### src/rtl/scan_pkg.sv
//------------------------------------------------------------------------------
// Module      : scan_pkg
// Description : Shared state encoding, default timing constants and counter
//               width helper for the decoder scan sequencer.
// Revision    : 1.0 - initial release
//------------------------------------------------------------------------------
`default_nettype none

package scan_pkg;

    typedef enum logic [1:0] {
        S_IDLE   = 2'd0,
        S_BLANK  = 2'd1,
        S_ACTIVE = 2'd2
    } scan_state_t;

    localparam int DEFAULT_DWELL_CYCLES = 1000;
    localparam int DEFAULT_BLANK_CYCLES = 2;

    // Sized to hold the larger of the two phase lengths so the counter never wraps.
    function automatic int cnt_width(input int dwell, input int blank);
        return $clog2(((dwell > blank) ? dwell : blank) + 1);
    endfunction

endpackage

`default_nettype wire

### src/rtl/scan_next_channel.sv
//------------------------------------------------------------------------------
// Module      : scan_next_channel
// Description : Combinational search for the next enabled channel in
//               ascending order, or the lowest enabled channel from start.
// Revision    : 1.0 - initial release
//------------------------------------------------------------------------------
`default_nettype none

module scan_next_channel
    import scan_pkg::*;
(
    input  logic [1:0] cur,
    input  logic [3:0] mask,
    input  logic       from_start,
    output logic [1:0] nxt,
    output logic       wrap,
    output logic       none
);

    logic [1:0] w_idx;
    logic [1:0] w_nxt;
    logic       w_found;

    // From start the candidates are 0..3; otherwise cur+1..cur+4 so that a
    // lone set bit finds the current channel again.
    always_comb begin
        w_idx   = 2'd0;
        w_nxt   = 2'd0;
        w_found = 1'b0;
        for (int k = 0; k < 4; k++) begin
            w_idx = from_start ? 2'(k) : 2'(cur + 2'(k + 1));
            if (!w_found && mask[w_idx]) begin
                w_found = 1'b1;
                w_nxt   = w_idx;
            end
        end
    end

    assign nxt  = w_nxt;
    assign none = !w_found;
    assign wrap = !from_start && w_found && (w_nxt <= cur);

endmodule

`default_nettype wire

### src/rtl/decoder_scan_sequencer.sv
//------------------------------------------------------------------------------
// Module      : decoder_scan_sequencer
// Description : Cycles a 2-to-4 decoder through the masked channels with a
//               blank gap before each dwell and a per-frame done pulse.
// Revision    : 1.0 - initial release
//------------------------------------------------------------------------------
`default_nettype none

module decoder_scan_sequencer
    import scan_pkg::*;
#(
    parameter int DWELL_CYCLES = DEFAULT_DWELL_CYCLES,
    parameter int BLANK_CYCLES = DEFAULT_BLANK_CYCLES
) (
    input  logic       clk,
    input  logic       rst_n,
    input  logic       run,
    input  logic [3:0] mask,
    output logic [1:0] sel,
    output logic       sel_en,
    output logic       frame_done
);

    localparam int CNT_W = cnt_width(DWELL_CYCLES, BLANK_CYCLES);

    localparam logic [CNT_W-1:0] c_dwell_last = CNT_W'(DWELL_CYCLES - 1);
    localparam logic [CNT_W-1:0] c_blank_last = CNT_W'((BLANK_CYCLES > 0) ? BLANK_CYCLES - 1 : 0);
    localparam logic [CNT_W-1:0] c_cnt_one    = CNT_W'(1);
    localparam bit               c_no_blank   = (BLANK_CYCLES == 0);

    scan_state_t      r_state;
    logic [CNT_W-1:0] r_cnt;
    logic [1:0]       r_sel;
    logic             r_sel_en;
    logic             r_frame_done;

    logic [1:0]       w_nxt;
    logic             w_wrap;
    logic             w_none;

    // From IDLE the search starts at channel 0 so a restart never resumes.
    scan_next_channel u_next (
        .cur        (r_sel),
        .mask       (mask),
        .from_start (r_state == S_IDLE),
        .nxt        (w_nxt),
        .wrap       (w_wrap),
        .none       (w_none)
    );

    always_ff @(posedge clk or negedge rst_n) begin
        if (!rst_n) begin
            r_state      <= S_IDLE;
            r_cnt        <= '0;
            r_sel        <= 2'd0;
            r_sel_en     <= 1'b0;
            r_frame_done <= 1'b0;
        end else begin
            r_frame_done <= 1'b0;
            if (!run) begin
                r_state  <= S_IDLE;
                r_cnt    <= '0;
                r_sel    <= 2'd0;
                r_sel_en <= 1'b0;
            end else begin
                case (r_state)
                    S_IDLE: begin
                        if (!w_none) begin
                            r_sel <= w_nxt;
                            r_cnt <= '0;
                            if (c_no_blank) begin
                                r_state  <= S_ACTIVE;
                                r_sel_en <= 1'b1;
                            end else begin
                                r_state  <= S_BLANK;
                            end
                        end
                    end
                    S_BLANK: begin
                        if (r_cnt == c_blank_last) begin
                            r_state  <= S_ACTIVE;
                            r_sel_en <= 1'b1;
                            r_cnt    <= '0;
                        end else begin
                            r_cnt <= r_cnt + c_cnt_one;
                        end
                    end
                    S_ACTIVE: begin
                        // Mask is only consulted here, so a cleared bit never cuts a dwell short.
                        if (r_cnt == c_dwell_last) begin
                            r_cnt <= '0;
                            if (w_none) begin
                                r_state  <= S_IDLE;
                                r_sel    <= 2'd0;
                                r_sel_en <= 1'b0;
                            end else begin
                                r_sel        <= w_nxt;
                                r_frame_done <= w_wrap;
                                if (c_no_blank) begin
                                    r_state  <= S_ACTIVE;
                                    r_sel_en <= 1'b1;
                                end else begin
                                    r_state  <= S_BLANK;
                                    r_sel_en <= 1'b0;
                                end
                            end
                        end else begin
                            r_cnt <= r_cnt + c_cnt_one;
                        end
                    end
                    default: begin
                        r_state  <= S_IDLE;
                        r_cnt    <= '0;
                        r_sel    <= 2'd0;
                        r_sel_en <= 1'b0;
                    end
                endcase
            end
        end
    end

    assign sel        = r_sel;
    assign sel_en     = r_sel_en;
    assign frame_done = r_frame_done;

endmodule

`default_nettype wire

### config.mk
export PLATFORM = asap7
export DESIGN_NAME = decoder_scan_sequencer
export DESIGN_NICKNAME = d
export VERILOG_FILES = /design/src/rtl/scan_pkg.sv /design/src/rtl/scan_next_channel.sv /design/src/rtl/decoder_scan_sequencer.sv
export SDC_FILE = /design/constraint.sdc
export NUM_CORES = 1
export LEC_CHECK = 0
export BUFFER_PORTS_ARGS = -buffer_cell BUFx2_ASAP7_75t_R
export CAP_MARGIN = 20
export CORE_MARGIN = 1
export CORE_UTILIZATION = 40
export CORNER = BC
export CTS_CLUSTER_SIZE = 40
export DETAILED_ROUTE_END_ITERATION = 8
export GPL_ROUTABILITY_DRIVEN = 0
export PLACE_DENSITY_LB_ADDON = 0.08
export SLEW_MARGIN = 10
export SYNTH_ARGS = -nofsm -noshare
export SYNTH_HDL_FRONTEND = slang
export SYNTH_SLANG_ARGS = --single-unit
### constraint.sdc
# times in ps, capacitances in fF
create_clock -name clk -period 734 [get_ports clk]
set_clock_uncertainty 20 [all_clocks]
set_input_delay 36.7 -clock clk [delete_from_list [all_inputs] [get_ports clk]]
set_output_delay 36.7 -clock clk [all_outputs]
set_load 3 [all_outputs]
==> results of run 1 <==
-- routing by layer --
metal	vias to the layer above	wire [µm]	part of all wire, %	global-route usage (%)
M1	504	-	-	-
M2	712	125	39	12.3
M3	82	162	50	11.2
M4	7	25	7.8	0.987
M5	0	7	2.2	2.18
M6	0	0	0	0
M7	-	0	0	0
-- area by class of cell --
cell class	count	area, µm²	area share [%]
multi-input cells	95	10.1	50.4
flip-flops and latches	16	6.07	30.3
well taps	48	1.40	6.99
repair buffers	11	0.802	4.00
inverters	17	0.758	3.78
tie cells	16	0.700	3.49
clock buffers	3	0.219	1.09
-- state kept, by name, indices dropped and copies added (netlist names) --
| signal | flops |
|---|---|
| sel | 2 |
| r_state | 2 |
| frame_done | 1 |
| r_cnt | 10 |
| sel_en | 1 |
-- Yosys cell counts (all sizes together) --
library cell | instances | share of area (%)
BUF | 4 | 2.5
AND3 | 7 | 3.5
XOR2 | 4 | 3.7
AOI22 | 2 | 1.7
AO21 | 11 | 5.5
AND5 | 2 | 2.3
OR2 | 3 | 1.5
OR4 | 7 | 4.1
XNOR2 | 1 | 0.92
DFFASRHQN | 16 | 35
OAI21 | 2 | 1.3
OA21 | 5 | 2.9
NAND3 | 1 | 0.92
NOR2 | 5 | 2.5
AND4 | 6 | 3.5
OR3 | 8 | 4.1
INV | 17 | 4.4
AO221 | 3 | 2.5
NAND2 | 10 | 5.0
AOI21 | 1 | 0.67
AO22 | 4 | 3.0
OAI22 | 2 | 1.7
MAJ | 1 | 0.75
AND2 | 10 | 5.7
TIEHI | 1 | 0.25
-- cell families (layout without fill, tap and decap cells) --
| family | count (synthesis) | after routing | synth area share, % |
|---|---|---|---|
| adders and majority gates | 1 | 1 | 0.754 |
| DFF | 16 | 16 | 34.9 |
| other | 1 | 16 | 0.251 |
| xor gates and xnor gates | 5 | 5 | 4.61 |
| and+or+nand+nor | 59 | 59 | 33.3 |
| AOI/OAI and AO/OA | 30 | 30 | 19.4 |
| buffers and inverters | 21 | 31 | 6.87 |
-- final timing paths --
kind	startpoint	end	slack, ps	depth (start not counted)
max	r_state[1]	r_cnt[9]	467	7
min	rst_n	r_cnt[9]	-0.2	2
max reg2reg	r_state[1]	r_cnt[9]	467	7
min reg2reg	sel_en	sel_en	27	2
max in group asynchronous	rst_n	r_cnt[0]	682	2
min in group clk	run	frame_done	14	3
-- worst max-delay path, cell delays in order, from the launching register on --
cell,delay [ps]
DFFASRHQNx1,56
AND2x4,27
AND5x2,27
OR3x1,29
OR3x2,31
OR3x1,23
XOR2x2,25
AND2x4,13
-- power by group --
group,switching (mW),internal (mW),leakage [nW]
Sequential,0.0110,0.0286,1.63
Clock,0.00989,0.00558,0.130
Combinational,0.0526,0.0456,8.02
-- per-stage QoR --
stage          area (µm²)  cells  util (%)
2_1_floorplan        18.1    148         -
3_3_place_gp         19.7    202      46.6
3_5_place_dp         19.7    202      46.6
4_1_cts              20.0    206      47.3
5_1_grt              20.0    206      47.3
6_report             20.0    206      47.3
-- what timing repair did --
| action | CTS | global route |
|---|---|---|
| endpoints found under the hold margin | 16 | 0 |
| endpoints found under the setup margin | 0 | 0 |
| hold buffers | 1 | 0 |
==> impl_metrics.yaml, run 1 <==
run_status:
  status: "finished with violations"
  violations: "hold timing"
setup_path:
  cp-start-kind: "flop"
  critPathKind: "flop to flop"
  worstPathMaxFanout: 8
  cp.required_ps: 733
  arrival_ps: 267
  end_kind: "flop"
global_routing:
  first_global_vias: 1137
  grt_pass1_wl_um: 530
  gr-total-overflow: 0
  grt_max_degree: 17
  track_usage_pct: 5.52
placed_design:
  dp_slack_ps: 470
  hpwl_um: 252
  io_buffers: 10
floorplan:
  start_util_pct: 41.1
  die_h_um: 8.59
  core_um2: 42.3
  fp.dieArea_um2: 73.9
  io_pins: 11
  dieWidth_um: 8.59
  row_count: 24
timing:
  fin_ws_ps: 467
  max_freq_mhz: 3740
  maxSlewHeadroom_pct: 77.9
  period_share_pct: 36.4
  tightest_slew_ps: 70.7
  hold_slack_ps: -0.201
  final.setup.tns_ps: 0
  setup_viol: 0
  period_needed_ps: 267
  slew_viol_final: 0
  hold_viol: 1
  grt_setup_unrepaired: "false"
layout:
  diodes: 0
  fin_nets: 167
  mostFrequentLayoutCells: "INVx1 (16), DFFASRHQNx1 (16), TIEHIx1 (16), BUFx2 (14), AO21x1 (11)"
  drive_gt1_share_pct: 25.9
  syn2layout_area_growth_pct: 15.2
  fillers: 225
pwr:
  irDropWorstVdd_v: 0.00120
  total_leakage_power_nw: 9.78
  total_power_uw: 153
  power_density_mw_per_mm2: 7650
detailed_routing:
  post-route-drc-count: 0
  routed_wl_um: 321
  first_pass_iters: 2
  via_count: 1305
  drt-initial-drc-count: 15
  avgRoutedWirePerCell_um: 1.56
  final_antenna_net_count: 0
  viasPerCell: 6.33
logic_synthesis:
  synth.distinct_cells: 31
  yosysSeqAreaShare_pct: 34.9
  syn_avg_cell_area_um2: 0.131
  yosysWarnings: 1
  ys_ff_latch: 16
  synth_cells: 133
  synthesis.area_um2: 17.4
clock_tree:
  root_buffer: "BUFx2"
  cts_tree: "built"
  cts.sinks: 16
  cts_htree_levels: 1
  cts.repair.resized: 0
  clockBufferDepth: 2
  clkTransAtPathRegs_ps: 20
  clock_latency_ps: 32
  postCtsSetupBuffers: 0
  cts_buffers: 3
job:
  drv_cap: 0
min_path:
  hold_class: "input port to asynchronous set/reset pin"
Note: power is estimated with default switching activity, not from simulation.
==> inputs of run 2 (changes only) <==
Clock period 734 ps to 237 ps, I/O delays scaled along.
==> run 2 against run 1 <==
Net effect: the run ends with setup timing unresolved; maximum frequency grew 10%; combinational power grew to 3.9 times the previous value; utilization grew 5.0 points; via count grew 2.8%; sequential power grew to 2.6 times the previous value; final cell count grew 11%; register-to-register slack lost 470 ps; routed wire length grew 5.9%; sequential share of layout area shrank 2.9 points; critical endpoint unchanged; largest cell class unchanged.
==> impl_metrics.yaml, run 2 (synthesized netlist as in run 1, its figures left out) <==
placed_design:
  io_buffers: 10
  hpwl_um: 272
  placed_cell_area_um2: 21.4
layout:
  fin_nets: 190
  mostFrequentLayoutCells: "BUFx2 (18), BUFx3 (17), INVx1 (16), DFFASRHQNx1 (16), TIEHIx1 (16)"
  top_register: "r_cnt"
  syn2layout_area_growth_pct: 27.4
  fillers: 227
  drive_gt1_share_pct: 35.9
  largest_reg_flops: 10
  layout_commonest_cell: "BUFx2"
  diodes: 0
  final_util_pct: 52.3
  final_area_um2: 22.2
detailed_routing:
  dr_wl_m3_um: 176
  drt-initial-drc-count: 17
  first_pass_iters: 3
  viasPerCell: 5.86
  m2_length_um: 139
  routed_wl_um: 340
  avgRoutedWirePerCell_um: 1.48
  post-route-drc-count: 0
  final_antenna_net_count: 0
  via_count: 1342
  wl_m4_um: 17
setup_path:
  cp-start-kind: "flop"
  end_kind: "flop"
  max_stage_delay_ps: 57
  critPathKind: "flop to flop"
  r2r_end: "r_cnt[9]"
  worstPathMaxFanout: 7
  crit_path_start: "r_state[0]"
  arrival_ps: 242
  regToRegStartpoint: "r_state[0]"
  cp_slowest_cell: "DFFASRHQNx1"
  rr_worst_depth: 7
  r2r_slack_ps: -5
  crit_chain: "AND2x4 -> AND5x2 -> OR3x1 -> OR3x2 -> OR3x1 -> XOR2x2 -> AND2x4"
  cp.required_ps: 237
  cp-endpoint: "r_cnt[9]"
timing:
  hold_slack_ps: 2.76
  grt_setup_unrepaired: "true"
  hold_viol: 0
  slew_viol_final: 0
  fin_ws_ps: -4.98
  max_freq_mhz: 4130
  setup_viol: 3
  period_share_pct: 102
  period_needed_ps: 242
  tightest_slew_ps: 54.9
  maxSlewHeadroom_pct: 82.9
pwr:
  total_leakage_power_nw: 12.5
  internal_power_uw: 295
  irDropWorstVdd_v: 0.00409
  power_frac_clock_pct: 8.9
  p_sw_share_pct: 45.1
  power_frac_seq_pct: 19.1
  total_power_uw: 538
  pwr-share-comb_pct: 72.0
  power_density_mw_per_mm2: 24300
  power.net_switching_uw: 242
clock_tree:
  clockBufferDepth: 2
  root_buffer: "BUFx2"
  cts_htree_levels: 1
  cts_tree: "built"
  clock_latency_ps: 32
  clkTransAtPathRegs_ps: 19
  cts_buffers: 3
  cts.sinks: 16
floorplan:
  start_util_pct: 41.1
  dieWidth_um: 8.59
  fp.dieArea_um2: 73.9
  die_h_um: 8.59
  io_pins: 11
  row_count: 24
  core_um2: 42.3
global_routing:
  grt_max_degree: 17
  gr-total-overflow: 0
  first_global_vias: 1310
  grt_pass1_wl_um: 576
  track_usage_pct: 5.94
run_status:
  violations: "setup timing"
  status: "finished with violations"
job:
  drv_cap: 0
min_path:
  hold_class: "input port to flop"
[run 2: area by class of cell]
type / instances / area (µm²) / area share (%)
inverters: 17 / 0.758 / 3.42
multi-input cells: 95 / 10.1 / 45.8
tie cells: 16 / 0.700 / 3.16
well taps: 48 / 1.40 / 6.32
clock buffers: 3 / 0.219 / 0.987
flip-flops and latches: 16 / 6.07 / 27.4
repair buffers: 34 / 2.87 / 13.0
[run 2: how the worst min path moves through the flow]
stage	slack (ps)	depth (start not counted)	from	endpoint
global placement	-2	1	rst_n	r_cnt[3]
detailed placement	-1	1	rst_n	r_cnt[3]
CTS	2	4	run	frame_done
finish	3	4	run	frame_done
floorplan	-25	0	rst_n	frame_done
global route	3	4	run	frame_done
[run 2: repair_timing]
item / CTS / global route
hold buffers: 5 / 0
cloned: 0 / 0
hold endpoints to repair: 22 / 0
setup buffers: 0 / 1
pin swaps: 2 / 5
endpoints found under the setup margin: 2 / 3
resized for setup: 1 / 1
[run 2: critical path, delay by kind of cell (launching register included)]
family,cells,cell delay (ps)
and+or+nand+nor,6,127
DFF,1,57
xor gates and xnor gates,1,25
[run 2: stage by stage]
stage | setup TNS, ps | worst slack [ps] | std cells
2_1_floorplan | -21.0 | -14.4 | 148
3_3_place_gp | 0 | 0.751 | 220
3_5_place_dp | -1.22 | -1.22 | 220
4_1_cts | -4.20 | -3.07 | 228
5_1_grt | -28.9 | -9.84 | 229
6_report | -11.6 | -4.98 | 229
[run 2: routing by layer]
| layer | vias to the layer above | track usage (%) | share of wire, % |
|---|---|---|---|
| M6 | 0 | 0 | 0 |
| M3 | 44 | 12.7 | 52 |
| M1 | 550 | - | - |
| M7 | - | 0 | 0 |
| M4 | 6 | 1.15 | 5.0 |
| M5 | 0 | 1.72 | 1.8 |
| M2 | 742 | 12.9 | 41 |
[run 2: power by group through the flow]
stage	Clock (mW)	Combinational, mW	Sequential (mW)
6_report	0.0476	0.387	0.103
5_1_grt	0.0513	0.404	0.104
4_1_cts	0.0492	0.387	0.101
3_5_place_dp	0	0.384	0.103
3_3_place_gp	0	0.383	0.103
2_1_floorplan	0	0.295	0.104
==> inputs of run 3 (changes only) <==
Settings changed: ABC_AREA set to 1, CTS_CLUSTER_DIAMETER set to 25, SYNTH_HIERARCHICAL set to 1, SYNTH_MINIMUM_KEEP_SIZE set to 0.
==> run 3 against run 2 <==
Net effect: synthesized area increased by 33%; largest power group unchanged; the run still ends with setup timing unresolved; design area increased by 34%; non-clock buffer count increased by 13; power increased by 76%; die area increased by 25%; register-to-register slack got worse by 22 ps.
==> impl_metrics.yaml, run 3 <==
timing:
  hold_viol: 0
  slew_viol_final: 0
  hold_slack_ps: 5.34
  grt_setup_unrepaired: "true"
  period_share_pct: 111
  fin_ws_ps: -26.8
  setup_viol: 14
  maxSlewHeadroom_pct: 78.5
  final.setup.tns_ps: -221
  tightest_slew_ps: 68.8
  period_needed_ps: 264
  max_freq_mhz: 3790
pwr:
  total_leakage_power_nw: 16.6
  power_density_mw_per_mm2: 31900
  irDropWorstVdd_v: 0.00582
placed_design:
  io_buffers: 10
  placed_cell_area_um2: 28.0
  dp.cells: 281
  hpwl_um: 335
logic_synthesis:
  synth_cells: 184
  yosysSeqAreaShare_pct: 26.2
  async_flop_share_pct: 100
  ys.flop_type: "DFFASRHQNx1"
  synth.distinct_cells: 25
  yosysWarnings: 33
  yosysMostFrequentCell: "NAND2x1"
  synthesis.area_um2: 23.2
  netlist_top_cells_area: "DFFASRHQNx1 (26%), NAND2x1 (11%), OAI21x1 (8.6%)"
  syn_avg_cell_area_um2: 0.126
  yosysTopAreaCellShare_pct: 26.2
  yosysTopAreaCell: "DFFASRHQNx1"
  synth_common_cells: "NAND2x1 (30), INVx1 (29), OAI21x1 (17)"
  ys_ff_latch: 16
detailed_routing:
  final_antenna_net_count: 0
  via_count: 1566
  first_pass_iters: 2
  drt-initial-drc-count: 25
  post-route-drc-count: 0
  viasPerCell: 5.27
  routed_wl_um: 391
  avgRoutedWirePerCell_um: 1.32
global_routing:
  m3_usage_pct: 14.4
  gr-total-overflow: 0
  first_global_vias: 1657
  m4_usage_pct: 1.41
  grt_pass1_wl_um: 689
  busiest_layer: "M3"
  track_usage_pct: 5.97
  grt_max_degree: 17
  grt_use_m2_pct: 11.0
run_status:
  status: "finished with violations"
  violations: "setup timing"
setup_path:
  critPathKind: "flop to flop"
  end_kind: "flop"
  arrival_ps: 267
  regToRegStartpoint: "r_state[1]"
  r2r_slack_ps: -27
  worstPathMaxFanout: 4
  cp.required_ps: 240
  crit_path_start: "r_state[1]"
  cp-endpoint: "frame_done"
  r2r_end: "frame_done"
  rr_worst_depth: 13
  cp-start-kind: "flop"
floorplan:
  dieWidth_um: 9.61
  fp.dieArea_um2: 92.3
  io_pins: 11
  die_h_um: 9.61
  core_um2: 55.1
  row_count: 27
  start_util_pct: 42.0
layout:
  fin_nets: 251
  top_register: "r_cnt"
  syn2layout_area_growth_pct: 28.1
  instances_no_fill: 297
  final_util_pct: 53.8
  layout_commonest_cell: "BUFx3"
  mostFrequentLayoutCells: "BUFx3 (25), INVx1 (24), NAND2x1 (24), BUFx2 (18), OAI21x1 (17)"
  largest_reg_flops: 10
  final_area_um2: 29.7
  drive_gt1_share_pct: 40.3
  diodes: 0
clock_tree:
  clock_latency_ps: 34
  cts.sinks: 16
  clockBufferDepth: 2
  cts_tree: "built"
  cts_htree_levels: 1
  cts_buffers: 3
  clkTransAtPathRegs_ps: 23
  root_buffer: "BUFx2"
job:
  drv_cap: 0
min_path:
  hold_class: "input port to flop"
-- run 3: changes by cell type after synthesis, sizes merged, moves of 4 or more --
cell / before / now
AND3: 7 / 2
AO22: 4 / 0
AND4: 6 / 1
OAI21: 2 / 17
OR3: 8 / 0
OR4: 7 / 0
INV: 17 / 37
AND2: 10 / 1
NAND2: 10 / 36
NOR2: 5 / 23
NOR3: 0 / 9
AO21: 11 / 7
AOI21: 1 / 12
-- run 3: power by group --
group | switching, mW | leakage (nW) | internal (mW)
Sequential | 0.0169 | 1.65 | 0.0941
Combinational | 0.428 | 14.7 | 0.337
Clock | 0.0352 | 0.283 | 0.0361
-- run 3: worst max-delay path, stage by stage (launching register included) --
cell and delay (ps):
DFFASRHQNx1 49, AND2x4 21, BUFx3 17, OAI21x1 13
OAI21x1 16, NAND2x1 14, NAND2x1 12, NOR2x1 11
NAND2x1 9, OAI21x1 9, NOR3x1 15, NOR2x2 8
AND3x1 18, AND4x1 20
-- run 3: how the worst min path moves through the flow --
stage	startpoint	end	slack [ps]	depth (start not counted)
after CTS	run	sel_en	5	5
final	run	sel_en	5	5
after global placement	rst_n	r_cnt[6]	-1	1
after global routing	run	r_state[1]	4	4
after floorplan	rst_n	frame_done	-25	0
after detailed placement	rst_n	r_cnt[6]	-2	1
-- run 3: what timing repair did --
item	4_1_cts	5_1_grt
hold buffers	5	0
endpoints found under the setup margin	14	14
endpoints found under the hold margin	19	0
setup buffers	6	1
pin swaps	13	1
resized for setup	7	0
-- run 3: kinds of logic after synthesis --
kind of cell / after synthesis / share of synthesized area (%)
xor+xnor: 7 / 4.85
flops: 16 / 26.2
simple gates: 75 / 36.5
buf+inv: 44 / 12.3
compound gates: 41 / 20.0
other cells: 1 / 0.189
-- run 3: layout make-up --
| type | instances | area [µm²] |
|---|---|---|
| fill | 314 | 25.4 |
| multi-input combinational | 123 | 14.7 |
| sequential | 16 | 6.07 |
| timing repair buffer | 47 | 4.30 |
| inverter | 37 | 1.91 |
| tap | 54 | 1.57 |
| tie | 16 | 0.700 |
| clock buffer | 4 | 0.394 |
-- run 3: per-stage QoR --
stage               power (mW)  setup slack [ps]
floorplan                0.675             -33.1
CTS                      0.947             -28.9
detailed placement       0.830             -43.9
finish                   0.947             -26.8
global placement         0.825             -43.0
global route             0.986             -36.2
-- run 3: metal layers --
layer | up-vias | routed length (µm) | share of wire (%)
M7 | - | 0 | 0
M6 | 0 | 0 | 0
M5 | 0 | 10 | 2.6
M4 | 11 | 19 | 4.9
M3 | 45 | 228 | 58
M2 | 842 | 131 | 34
M1 | 668 | - | -
